### config.mk
export PLATFORM = asap7
export DESIGN_NAME = spi_core_flat
export DESIGN_NICKNAME = d
export VERILOG_FILES = /design/src/rtl/spi_core_if.sv /design/src/rtl/spi_core.sv /design/src/flat_wrapper.sv
export SDC_FILE = /design/constraint.sdc
export NUM_CORES = 1
export LEC_CHECK = 0
export BUFFER_PORTS_ARGS = -buffer_cell BUFx2_ASAP7_75t_R
export CAP_MARGIN = 15
export CORE_MARGIN = 2
export CORE_UTILIZATION = 28
export CORNER = TC
export CTS_CLUSTER_DIAMETER = 40
export DETAILED_ROUTE_END_ITERATION = 8
export PLACE_DENSITY_LB_ADDON = 0.1
export SETUP_SLACK_MARGIN = 10.0
export SLEW_MARGIN = 20
export SYNTH_ARGS = -nofsm -noshare
export SYNTH_HDL_FRONTEND = slang
export SYNTH_SLANG_ARGS = --single-unit
### constraint.sdc
# times in ps, capacitances in fF
create_clock -name clk -period 970 [get_ports clk]
set_input_delay 291 -clock clk [delete_from_list [all_inputs] [get_ports clk]]
set_output_delay 291 -clock clk [all_outputs]
set_load 3 [all_outputs]
### src/rtl/spi_core_if.sv
// Slot bus between the MMIO controller and the SPI master.
// The controller side drives strobes and data; the core returns rd_data.
interface spi_core_if;
  logic        cs;
  logic        read;
  logic        write;
  logic [4:0]  reg_addr;
  logic [31:0] wr_data;
  logic [31:0] rd_data;

  modport master (
    output cs, read, write, reg_addr, wr_data,
    input  rd_data
  );

  modport slave (
    input  cs, read, write, reg_addr, wr_data,
    output rd_data
  );
endinterface

### src/rtl/spi_core.sv
// Byte-wide full-duplex SPI master for MMIO slot 7.
// Software drives selects, divider and mode; it polls ready via rd_data.
module spi_core #(
  parameter int          SS_WIDTH = 2,
  parameter logic [15:0] DVSR_RST = 16'd199
) (
  input  logic                clk,
  input  logic                reset,
  spi_core_if.slave           bus,
  output logic                spi_sclk,
  output logic                spi_mosi,
  input  logic                spi_miso,
  output logic [SS_WIDTH-1:0] spi_ss_n
);

  typedef enum logic [1:0] {
    IDLE,
    P0,
    P1
  } state_t;

  state_t              state_q, state_d;
  logic [15:0]         c_q, c_d;
  logic [2:0]          n_q, n_d;
  logic [7:0]          sh_q, sh_d;
  logic                mi_q, mi_d;
  logic [7:0]          rx_q, rx_d;
  logic [15:0]         dw_q, dw_d;
  logic                pw_q, pw_d;
  logic                hw_q, hw_d;
  logic [SS_WIDTH-1:0] ss_q;
  logic [15:0]         dvsr_q;
  logic                cpol_q;
  logic                cpha_q;

  logic wr_en, wr_ss, wr_ctl, wr_tx, last;
  logic unused_bits;

  assign wr_en  = bus.cs & bus.write;
  assign wr_ss  = wr_en && (bus.reg_addr == 5'd1);
  assign wr_ctl = wr_en && (bus.reg_addr == 5'd2);
  assign wr_tx  = wr_en && (bus.reg_addr == 5'd3);
  assign last   = (c_q == dw_q);

  assign unused_bits = ^{bus.read, bus.wr_data};

  always_comb begin
    state_d = state_q;
    c_d     = c_q;
    n_d     = n_q;
    sh_d    = sh_q;
    mi_d    = mi_q;
    rx_d    = rx_q;
    dw_d    = dw_q;
    pw_d    = pw_q;
    hw_d    = hw_q;
    unique case (state_q)
      IDLE: begin
        if (wr_tx) begin
          sh_d    = bus.wr_data[7:0];
          dw_d    = dvsr_q;
          pw_d    = cpol_q;
          hw_d    = cpha_q;
          c_d     = '0;
          n_d     = '0;
          state_d = P0;
        end
      end
      P0: begin
        if (last) begin
          mi_d    = spi_miso;
          c_d     = '0;
          state_d = P1;
        end else begin
          c_d = c_q + 16'd1;
        end
      end
      P1: begin
        if (last) begin
          c_d  = '0;
          sh_d = {sh_q[6:0], mi_q};
          if (n_q == 3'd7) begin
            rx_d    = {sh_q[6:0], mi_q};
            state_d = IDLE;
          end else begin
            n_d     = n_q + 3'd1;
            state_d = P0;
          end
        end else begin
          c_d = c_q + 16'd1;
        end
      end
      default: state_d = IDLE;
    endcase
  end

  always_ff @(posedge clk) begin
    if (!reset) begin
      state_q <= IDLE;
      c_q     <= '0;
      n_q     <= '0;
      sh_q    <= '0;
      mi_q    <= 1'b0;
      rx_q    <= '0;
      dw_q    <= DVSR_RST;
      pw_q    <= 1'b0;
      hw_q    <= 1'b0;
      ss_q    <= '1;
      dvsr_q  <= DVSR_RST;
      cpol_q  <= 1'b0;
      cpha_q  <= 1'b0;
    end else begin
      state_q <= state_d;
      c_q     <= c_d;
      n_q     <= n_d;
      sh_q    <= sh_d;
      mi_q    <= mi_d;
      rx_q    <= rx_d;
      dw_q    <= dw_d;
      pw_q    <= pw_d;
      hw_q    <= hw_d;
      if (wr_ss)
        ss_q <= bus.wr_data[SS_WIDTH-1:0];
      if (wr_ctl) begin
        dvsr_q <= bus.wr_data[15:0];
        cpol_q <= bus.wr_data[16];
        cpha_q <= bus.wr_data[17];
      end
    end
  end

  // Idle level follows the live cpol so a mode change shows up at once.
  always_comb begin
    spi_sclk = cpol_q;
    if (state_q != IDLE)
      spi_sclk = pw_q ^ (hw_q ? (state_q == P0) : (state_q == P1));
  end

  assign spi_mosi    = (state_q != IDLE) & sh_q[7];
  assign spi_ss_n    = ss_q;
  assign bus.rd_data = {23'b0, state_q == IDLE, rx_q};

endmodule

### src/flat_wrapper.sv
// flat-port wrapper written by rule: the top's interface ports become plain ports
module spi_core_flat 
#(
  parameter int          SS_WIDTH = 2,
  parameter logic [15:0] DVSR_RST = 16'd199
)
  (clk, reset, spi_sclk, spi_mosi, spi_miso, spi_ss_n, bus_cs, bus_read, bus_write, bus_reg_addr, bus_wr_data, bus_rd_data);
  spi_core_if bus_i ();
  input  logic clk;
  input  logic reset;
  output logic spi_sclk;
  output logic spi_mosi;
  input  logic spi_miso;
  output logic [SS_WIDTH-1:0] spi_ss_n;
  input wire logic [$bits(bus_i.cs)-1:0] bus_cs;
  input wire logic [$bits(bus_i.read)-1:0] bus_read;
  input wire logic [$bits(bus_i.write)-1:0] bus_write;
  input wire logic [$bits(bus_i.reg_addr)-1:0] bus_reg_addr;
  input wire logic [$bits(bus_i.wr_data)-1:0] bus_wr_data;
  output wire logic [$bits(bus_i.rd_data)-1:0] bus_rd_data;
  assign bus_i.cs = bus_cs;
  assign bus_i.read = bus_read;
  assign bus_i.write = bus_write;
  assign bus_i.reg_addr = bus_reg_addr;
  assign bus_i.wr_data = bus_wr_data;
  assign bus_rd_data = bus_i.rd_data;
  spi_core #(.SS_WIDTH(SS_WIDTH), .DVSR_RST(DVSR_RST)) u_core (.clk(clk), .reset(reset), .bus(bus_i), .spi_sclk(spi_sclk), .spi_mosi(spi_mosi), .spi_miso(spi_miso), .spi_ss_n(spi_ss_n));
endmodule
==> results of run 1 <==
==> metal layers <==
metal | share of wire [%] | wire length [um] | GRT usage (%)
M6 | 0 | 0 | 0
M5 | 2.7 | 34 | 1.11
M3 | 43 | 551 | 8.39
M4 | 7.7 | 98 | 2.62
M2 | 46 | 586 | 11.1
M7 | 0 | 0 | 0
==> placed cells by master, fill, tap and decap left out, types with 6 or more instances in the layout <==
cell type / count
AND2x2_ASAP7_75t_R: 17
AND3x1_ASAP7_75t_R: 21
XNOR2x2_ASAP7_75t_R: 7
BUFx2_ASAP7_75t_R: 42
BUFx4_ASAP7_75t_R: 9
NOR2x1_ASAP7_75t_R: 6
INVx1_ASAP7_75t_R: 58
OA21x2_ASAP7_75t_R: 14
TIELOx1_ASAP7_75t_R: 23
NAND2x1_ASAP7_75t_R: 42
DFFHQNx1_ASAP7_75t_R: 76
OA211x2_ASAP7_75t_R: 47
OR3x1_ASAP7_75t_R: 11
XOR2x2_ASAP7_75t_R: 16
AO21x1_ASAP7_75t_R: 42
AND4x1_ASAP7_75t_R: 7
OR2x2_ASAP7_75t_R: 11
==> synth_stat cells, types with 3 or more instances <==
cell type / number
XNOR2x2_ASAP7_75t_R: 7
AND2x2_ASAP7_75t_R: 17
OR5x1_ASAP7_75t_R: 4
AND5x1_ASAP7_75t_R: 3
AND4x1_ASAP7_75t_R: 7
DFFHQNx1_ASAP7_75t_R: 76
NOR2x1_ASAP7_75t_R: 6
OR2x2_ASAP7_75t_R: 11
BUFx2_ASAP7_75t_R: 45
OAI21x1_ASAP7_75t_R: 3
XOR2x2_ASAP7_75t_R: 16
OR3x1_ASAP7_75t_R: 11
AO221x1_ASAP7_75t_R: 4
INVx1_ASAP7_75t_R: 58
OA21x2_ASAP7_75t_R: 14
OR4x1_ASAP7_75t_R: 4
AND3x1_ASAP7_75t_R: 21
OA211x2_ASAP7_75t_R: 47
AO21x1_ASAP7_75t_R: 42
NAND2x1_ASAP7_75t_R: 42
AO22x1_ASAP7_75t_R: 3
==> final cells by class <==
| type | count | area, um2 | area share [%] |
|---|---|---|---|
| clock inverters | 2 | 0.146 | 0.237 |
| well taps | 102 | 2.97 | 4.84 |
| inverters | 58 | 2.54 | 4.12 |
| flip-flops and latches | 76 | 22.2 | 36.0 |
| repair buffers | 42 | 3.09 | 5.02 |
| clock buffers | 14 | 1.82 | 2.96 |
| tie cells | 23 | 1.01 | 1.64 |
| multi-input cells | 267 | 27.8 | 45.2 |
==> metrics by stage <==
stage	util, %	std cells	power [W]	hold slack, ps
final	31.7	584	0.000172	67.5
after global routing	31.7	584	0.000177	69.5
after CTS	31.7	584	0.000174	67.2
after detailed placement	30.7	568	0.000106	66.9
after global placement	30.7	568	0.000106	67.7
after floorplan	-	471	0.000105	65.3
==> critical path: stages (launching register included) <==
cell                  delay [ps]
DFFHQNx1_ASAP7_75t_R          90
INVx1_ASAP7_75t_R             48
OA211x2_ASAP7_75t_R           45
OA33x2_ASAP7_75t_R            40
OA21x2_ASAP7_75t_R            19
INVx1_ASAP7_75t_R              9
BUFx2_ASAP7_75t_R             23
==> worst min path at each step <==
stage,slack (ps),start,depth (start not counted),end
6_report,67,u_core.dw_q[2],2,u_core.dw_q[2]
4_1_cts,67,u_core.dw_q[2],2,u_core.dw_q[2]
3_3_place_gp,68,u_core.dw_q[2],2,u_core.dw_q[2]
3_5_place_dp,67,u_core.dw_q[2],2,u_core.dw_q[2]
5_1_grt,69,u_core.dw_q[2],2,u_core.dw_q[2]
2_1_floorplan,65,u_core.dw_q[0],2,u_core.dw_q[0]
==> where the power goes <==
| part | switching (W) | internal, W |
|---|---|---|
| Sequential | 0.000000258 | 0.0000926 |
| Clock | 0.0000336 | 0.0000359 |
| Combinational | 0.00000597 | 0.00000343 |
==> cell families (layout without fill, tap and decap cells) <==
family | Yosys count | after routing | synth area share [%]
AO/OA/AOI/OAI | 116 | 116 | 22.1
XOR/XNOR | 23 | 23 | 6.58
buffers and inverters | 105 | 116 | 10.8
flip-flops | 76 | 76 | 39.6
other | 1 | 23 | 0.0781
AND/OR/NAND/NOR | 128 | 128 | 20.9
==> registers in the layout, indices dropped and copies added, names as in the netlist <==
register,count
u_core.spi_ss_n,2
u_core.dvsr_q,16
u_core.state_q,2
u_core.dw_q,16
u_core.cpha_q,1
u_core.pw_q,1
u_core.c_q,16
u_core.n_q,3
u_core.cpol_q,1
u_core.rx_q,8
u_core.hw_q,1
u_core.mi_q,1
u_core.sh_q,8
==> flow_summary.ini, run 1 <==
[status]
outcome = complete, no violations

[logic_synthesis]
average_cell_area_after_synthesis_um2 = 0.125
syn_inst = 449
synth_top_cells_by_area = DFFHQNx1_ASAP7_75t_R (40%), OA211x2_ASAP7_75t_R (9.8%), AO21x1_ASAP7_75t_R (6.6%)
primary_ff_master_synth = DFFHQNx1_ASAP7_75t_R
synth_sequential_area_ratio_pct = 39.6
synth_top_cell_area_share_pct = 39.6
ys_warn_count = 1
synth.largest_area_cell = DFFHQNx1_ASAP7_75t_R
synth-async-reset-ratio_pct = 0
synthDistinctLibCells = 28
synthesis.area_um2 = 56.0
synth-seq-cells = 76

[floorplanning]
die_w_um = 18.1
placeableCoreArea_um2 = 194
rows = 51
floorplan.die.height_um = 18.1
floorplan.initialDensity_pct = 28.9
floorplan.die_area_um2 = 329
ios = 79

[worst_setup_path]
crit_required_ps = 679
regToRegSetupSlack_ps = 596
worst-r2r-cell-count = 6
critPathLaunchType = flip-flop
largest_fanout_on_the_critical_path = 10
worstSetupPathType = flip-flop to output port
cp_data_arrival_time_ps = 340
worstReg2RegEnd = u_core.sh_q[2]
cp-startpoint = u_core.state_q[1]
timing.critical_path.to_type = output port
crit_end = spi_sclk
r2r_start = u_core.c_q[8]

[timing]
period_utilization_pct = 65.0
rsz0062_at_grt = no
setup_tns_ps = 0
timing.max_slew.rel_slack_pct = 38.3
timing_hold_violations_final = 0
setup-violations-final = 0
worst_slew_pin_slew_ps = 197
achievable-frequency_mhz = 1590
finalWorstSetupSlack_ps = 339
clock-skew-final_ps = 3.90
drv_slew = 0
fin_crit_ps = 631

[clock_tree]
postCtsSetupRepairBufs = 0
clk_pin_slew_ps = 25
cts_root_buffer = BUFx4_ASAP7_75t_R
insertion_delay_ps = 65
cts-root-to-sink-buffers = 2
hold_buffers = 0
cts_resized = 0
ctsHtreeMaxLevel = 3
numCtsBuffers = 9
tritoncts = done
clock_sinks = 76

[final_layout]
drive_above_1_share_pct = 35.5
final_cell_area_um2 = 61.5
finish.net_count = 520
fillerInstances = 960
count_of_inserted_antenna_diode_cells = 0
area.growth.synth_to_final_pct = 9.78

[drt]
drt_pass1_iterations = 4
detailed_route_via_count = 3758
routed_wl_um = 1270
route.detailed.vias_per_inst = 6.43
detail_route.wl_per_cell_um = 2.17
detailedRoute.firstIterationViolations = 96
drc = 0
antenna_left = 0

[grt]
gr-total-overflow = 0
grt_max_degree = 46
grt_first_pass_wirelength_um = 1950
gr-usage-all-layers_pct = 4.73
grt_pass1_vias = 3465

[placed_design]
port-buffer-count = 40
routabilityCongestion = 0.530
placedInstanceArea_um2 = 59.5
dpl.hpwl_um = 922
place_ws_ps = 315

[worst_hold_path]
hold_class = flip-flop to flip-flop

[run]
max_cap_viol_count = 0

[power_and_ir_drop]
power.leakage_nw = 59.4
irDropWorstVdd_uv = 654
power_density_mw_per_mm2 = 2790
(Power assumes the default switching activity.)
==> run 2, diff against run 1 <==
Settings changed: ABC_AREA set to 1.
Clock period 970 ps to 530 ps, I/O delays scaled along.
==> run 2 against run 1 <==
Effect of this change: register-to-register slack worse by 410 ps; area after synthesis up 15%; hold slack worse by 7.2 ps; synthesized cell count rose by 12%; setup slack got worse by 250 ps; routed wire length increased by 2.4%; non-clock buffer count up 3; critical path type unchanged; highest routed layer unchanged.
==> flow_summary.ini, run 2 <==
[timing]
finalHoldWorstSlack_ps = 60.2
clock-skew-final_ps = 4.30
worst_slew_pin_slew_ps = 181
rsz0062_at_grt = no
fin_crit_ps = 442
setup_tns_ps = 0
period_utilization_pct = 83.3
timing_hold_violations_final = 0
drv_slew = 0
timing.max_slew.rel_slack_pct = 43.4
setup-violations-final = 0
achievable-frequency_mhz = 2260

[drt]
routed_wl_um = 1300
antenna_left = 0
detail_route.wl_per_cell_um = 2.01
detailedRoute.firstIterationViolations = 36
route.detailed.vias_per_inst = 5.89
route.m3.wl_um = 616
detailed_route_via_count = 3802
drt_pass1_iterations = 3
route.m4.wl_um = 63
drt-m2-wl_um = 564
drc = 0

[final_layout]
biggestRegsByFlops = u_core.c_q (16), u_core.dvsr_q (16), u_core.dw_q (16)
drive_above_1_share_pct = 29.1
layout.cells.most_common_list = DFFHQNx1_ASAP7_75t_R (76), INVx1_ASAP7_75t_R (52), NOR2x1_ASAP7_75t_R (48)
finish.net_count = 574
final_cell_area_um2 = 69.9
count_of_inserted_antenna_diode_cells = 0
fillerInstances = 1079
layout_commonest_cell = DFFHQNx1_ASAP7_75t_R
area.growth.synth_to_final_pct = 8.76
fin_cells = 646

[clock_tree]
clock_sinks = 76
cts_root_buffer = BUFx4_ASAP7_75t_R
insertion_delay_ps = 64
hold_buffers = 0
cts_resized = 0
numCtsBuffers = 9
cts-root-to-sink-buffers = 2
clk_pin_slew_ps = 25
postCtsSetupRepairBufs = 0
ctsHtreeMaxLevel = 3
tritoncts = done

[logic_synthesis]
average_cell_area_after_synthesis_um2 = 0.128
synth_top_cells_by_area = DFFHQNx1_ASAP7_75t_R (34%), NOR2x1_ASAP7_75t_R (6.5%), AOI21x1_ASAP7_75t_R (6.4%)
synthMostInstantiatedCell = DFFHQNx1_ASAP7_75t_R
synth_sequential_area_ratio_pct = 34.5
synthDistinctLibCells = 31
ys_warn_count = 1
synth_top_cell_area_share_pct = 34.5
synth_common_cells = DFFHQNx1_ASAP7_75t_R (76), INVx1_ASAP7_75t_R (52), NOR2x1_ASAP7_75t_R (48)
synthesis.area_um2 = 64.3
syn_inst = 502
synth-async-reset-ratio_pct = 0
synth-seq-cells = 76
primary_ff_master_synth = DFFHQNx1_ASAP7_75t_R
synth.largest_area_cell = DFFHQNx1_ASAP7_75t_R

[placed_design]
routabilityCongestion = 0.508
dp.cells = 630
placedInstanceArea_um2 = 67.5
port-buffer-count = 40
dpl.hpwl_um = 992

[floorplanning]
floorplan.initialDensity_pct = 28.7
floorplan.die_area_um2 = 367
rows = 55
die_w_um = 19.2
ios = 79
floorplan.die.height_um = 19.2
placeableCoreArea_um2 = 224

[status]
outcome = complete, no violations

[worst_setup_path]
critPathLaunchType = flip-flop
critical-path-slowest-cell = DFFHQNx1_ASAP7_75t_R
critical_path_cell_by_cell = INVx1 > AO21x1 > XOR2x2 > NAND2x1 > OAI21x1 > BUFx2
crit_required_ps = 371
worstSetupPathType = flip-flop to output port
path_buf_inv = 2
slowest_delay_ps = 85
critical_path.top_delay_family = flip-flops
timing.critical_path.to_type = output port
cp_data_arrival_time_ps = 283
largest_fanout_on_the_critical_path = 8

[grt]
grt_max_degree = 37
grt_first_pass_wirelength_um = 2050
gr-total-overflow = 0
gr-usage-all-layers_pct = 4.44
grt_pass1_vias = 3792

[power_and_ir_drop]
power.leakage_nw = 64.6
irDropWorstVdd_uv = 1790
design_power_total_w = 0.000342
power_density_mw_per_mm2 = 4890

[run]
max_cap_viol_count = 0

[worst_hold_path]
hold_class = flip-flop to flip-flop
[run 2: cell types whose count changed in the layout (fill, tap and decap cells not counted), moves of 8 or more]
cell | previous run | this run
XNOR2x1_ASAP7_75t_R | 0 | 8
AOI21x1_ASAP7_75t_R | 1 | 35
NOR2x2_ASAP7_75t_R | 0 | 11
OAI21x1_ASAP7_75t_R | 3 | 27
NOR2x1_ASAP7_75t_R | 6 | 48
AND3x1_ASAP7_75t_R | 21 | 11
OR2x2_ASAP7_75t_R | 11 | 0
OA211x2_ASAP7_75t_R | 47 | 13
[run 2: cell type report]
type	instances	area, um2	share of cell area (%)
multi-input cells	322	35.4	50.6
flip-flops and latches	76	22.2	31.7
inverters	54	2.39	3.42
tie cells	23	1.01	1.44
repair buffers	45	3.41	4.88
clock buffers	16	2.36	3.38
well taps	110	3.21	4.59
[run 2: layer usage]
metal  global-route usage (%)  part of all wire, %
M2                       9.74                   43
M6                          0                    0
M5                       1.72                  4.4
M3                       8.64                   47
M4                       1.58                  4.8
M7                          0                    0
[run 2: power by group]
group / switching [W] / internal, W
logic: 0.0000153 / 0.00000855
registers: 0.000000844 / 0.000170
clock network: 0.0000617 / 0.0000859
[run 2: cell families after synthesis]
logic type                share of synthesized area, %
and+or+nand+nor                                   23.2
AOI/OAI and AO/OA                                 21.9
buffers and inverters                             10.4
DFF                                               34.5
xor gates and xnor gates                          9.93
other                                           0.0680
[run 2: path summary, 6_finish.rpt]
path                          start         endpoint  slack (ps)  cells after the start
setup / recovery  u_core.state_q[0]         spi_sclk          88                      6
hold / removal      u_core.dw_q[15]  u_core.dw_q[15]          60                      1
setup reg to reg  u_core.state_q[0]   u_core.sh_q[0]         181                      5
hold reg to reg     u_core.dw_q[15]  u_core.dw_q[15]          60                      1
[run 2: through the flow]
stage / util (%) / worst slack (ps)
after detailed placement: 30.2 / 94.5
final: 31.2 / 88.3
after global routing: 31.2 / 72.9
after floorplan: - / 157
after CTS: 31.2 / 83.3
after global placement: 30.2 / 94.4
==> run 3, diff against run 2 <==
Clock period 530 ps to 355 ps, I/O delays scaled along.
==> run 3 against run 2 <==
Effect of this change: the run now ends with negative setup slack unresolved; sequential cell count did not move; sequential power rose by 49%; register-to-register slack worse by 140 ps; core utilization rose by 0.69 points; via count is 1.7% higher.
==> flow_summary.ini, run 3 (same netlist as run 2, synthesis figures left out) <==
[final_layout]
count_of_inserted_antenna_diode_cells = 0
finish.net_count = 588
biggestRegsByFlops = u_core.c_q (16), u_core.dvsr_q (16), u_core.dw_q (16)
layout.cells.most_common_list = DFFHQNx1_ASAP7_75t_R (76), INVx1_ASAP7_75t_R (52), NOR2x1_ASAP7_75t_R (48)
drive_above_1_share_pct = 30.9
area.growth.synth_to_final_pct = 11.2
layout_commonest_cell = DFFHQNx1_ASAP7_75t_R

[grt]
grt_use_m2_pct = 9.57
grt.busiest_layer = M2
grt_first_pass_wirelength_um = 2070
grt_pass1_vias = 3876
grt_use_m4_pct = 1.82
grtUsagem3_pct = 8.78
grt_max_degree = 37
gr-usage-all-layers_pct = 4.44
gr-total-overflow = 0

[drt]
route.detailed.vias_per_inst = 5.86
detail_route.wl_per_cell_um = 1.98
routed_wl_um = 1300
drt_pass1_iterations = 2
detailedRoute.firstIterationViolations = 34
drc = 0
detailed_route_via_count = 3866
antenna_left = 0

[power_and_ir_drop]
irDropWorstVdd_uv = 2680
switching_share_pct = 23.4
internal_power_w = 0.000399
design_power_total_w = 0.000521
share_comb_of_total_power_pct = 6.9
power.share.clock_pct = 44.2
pwr-share-seq_pct = 48.9
power.leakage_nw = 68.3
power.net_switching_w = 0.000122
power_density_mw_per_mm2 = 7290

[timing]
drv_slew = 0
period_utilization_pct = 101
timing_hold_violations_final = 0
timing.max_slew.rel_slack_pct = 64.2
finalHoldWorstSlack_ps = 59.0
worst_slew_pin_slew_ps = 115
fin_crit_ps = 360
clock-skew-final_ps = 4.39
setup-violations-final = 1
achievable-frequency_mhz = 2780
rsz0062_at_grt = yes
finalWorstSetupSlack_ps = -4.56

[worst_hold_path]
whs_endpoint = u_core.hw_q
timing.hold.worst.start = u_core.hw_q
hold_path_depth = 1
hold_class = flip-flop to flip-flop

[floorplanning]
floorplan.initialDensity_pct = 28.7
floorplan.die_area_um2 = 367
floorplan.die.height_um = 19.2
die_w_um = 19.2
placeableCoreArea_um2 = 224
rows = 55
ios = 79

[worst_setup_path]
regToRegSetupSlack_ps = 41
critPathLaunchType = flip-flop
worstReg2RegEnd = u_core.c_q[14]
worstSetupPathType = flip-flop to output port
crit_required_ps = 249
cp_data_arrival_time_ps = 253
critical-path-slowest-cell = DFFHQNx1_ASAP7_75t_R
critical_path_cell_by_cell = NOR2x1 > AO21x1 > XOR2x2 > NAND2x1 > OAI21x1 > BUFx3
r2r_start = u_core.c_q[0]
largest_fanout_on_the_critical_path = 4
slowest_delay_ps = 71
timing.critical_path.to_type = output port
worst-r2r-cell-count = 7

[clock_tree]
ctsHtreeMaxLevel = 3
tritoncts = done
hold_buffers = 0
clk_pin_slew_ps = 26
cts-root-to-sink-buffers = 2
clock_sinks = 76
cts_root_buffer = BUFx4_ASAP7_75t_R
numCtsBuffers = 9
insertion_delay_ps = 65

[placed_design]
place_ws_ps = 8.18
port-buffer-count = 40
routabilityCongestion = 0.520
dpl.hpwl_um = 1020

[status]
failed_checks = negative setup slack
outcome = finished, violations left

[run]
max_cap_viol_count = 0
==> run 3: cell count changes in the layout (fill, tap and decap cells not counted), sizes merged <==
cell  delta
BUF     +12
INV      +2
==> run 3: routing by layer <==
layer | up-vias | wire [um]
M6 | 0 | 0
M4 | 52 | 75
M5 | 0 | 53
M7 | - | 0
M3 | 117 | 620
M1 | 1630 | -
M2 | 2067 | 554
==> run 3: worst max-delay path by stage <==
stage | end | from | depth (start not counted)
final | spi_sclk | u_core.state_q[1] | 6
after global placement | u_core.dw_q[8] | bus_reg_addr[2] | 11
after detailed placement | u_core.dw_q[8] | bus_reg_addr[2] | 11
after CTS | spi_sclk | u_core.state_q[1] | 6
after floorplan | u_core.c_q[15] | bus_reg_addr[2] | 10
after global routing | spi_sclk | u_core.state_q[1] | 6
==> run 3: through the flow <==
| step | instances | utilization (%) | area (um2) | setup TNS (ps) |
|---|---|---|---|---|
| 2_1_floorplan | 524 | - | 65.2 | 0 |
| 3_3_place_gp | 643 | 30.8 | 68.9 | 0 |
| 3_5_place_dp | 643 | 30.8 | 68.9 | 0 |
| 6_report | 660 | 31.9 | 71.5 | -4.56 |
| 4_1_cts | 660 | 31.9 | 71.5 | -10.7 |
| 5_1_grt | 660 | 31.9 | 71.5 | -19.0 |
==> run 3: critical path: cells and delay by family (launching register included) <==
family | cells | cell delay, ps
flip-flops | 1 | 71
AO/OA/AOI/OAI | 2 | 34
XOR/XNOR | 1 | 34
AND/OR/NAND/NOR | 2 | 26
buffers and inverters | 1 | 24
==> run 3: power groups by stage <==
stage                     Sequential, W  Combinational, W  Clock [W]
final                          0.000255         0.0000361   0.000230
after global routing           0.000255         0.0000385   0.000244
after CTS                      0.000255         0.0000363   0.000236
after detailed placement       0.000266         0.0000362          0
after global placement         0.000266         0.0000363          0
after floorplan                0.000265         0.0000325          0
==> run 3: area by class of cell <==
cell class | instances | area (um2)
clock inverters | 2 | 0.175
repair buffers | 59 | 4.83
tie cells | 23 | 1.01
inverters | 54 | 2.39
fillers | 1092 | 152
clock buffers | 14 | 2.32
well taps | 110 | 3.21
flip-flops and latches | 76 | 22.2
multi-input cells | 322 | 35.4
==> run 3: what timing repair did <==
action / in CTS / in global routing
gates resized for setup: 1 / 0
endpoints found under the setup margin: 1 / 1
setup buffers: 1 / 0
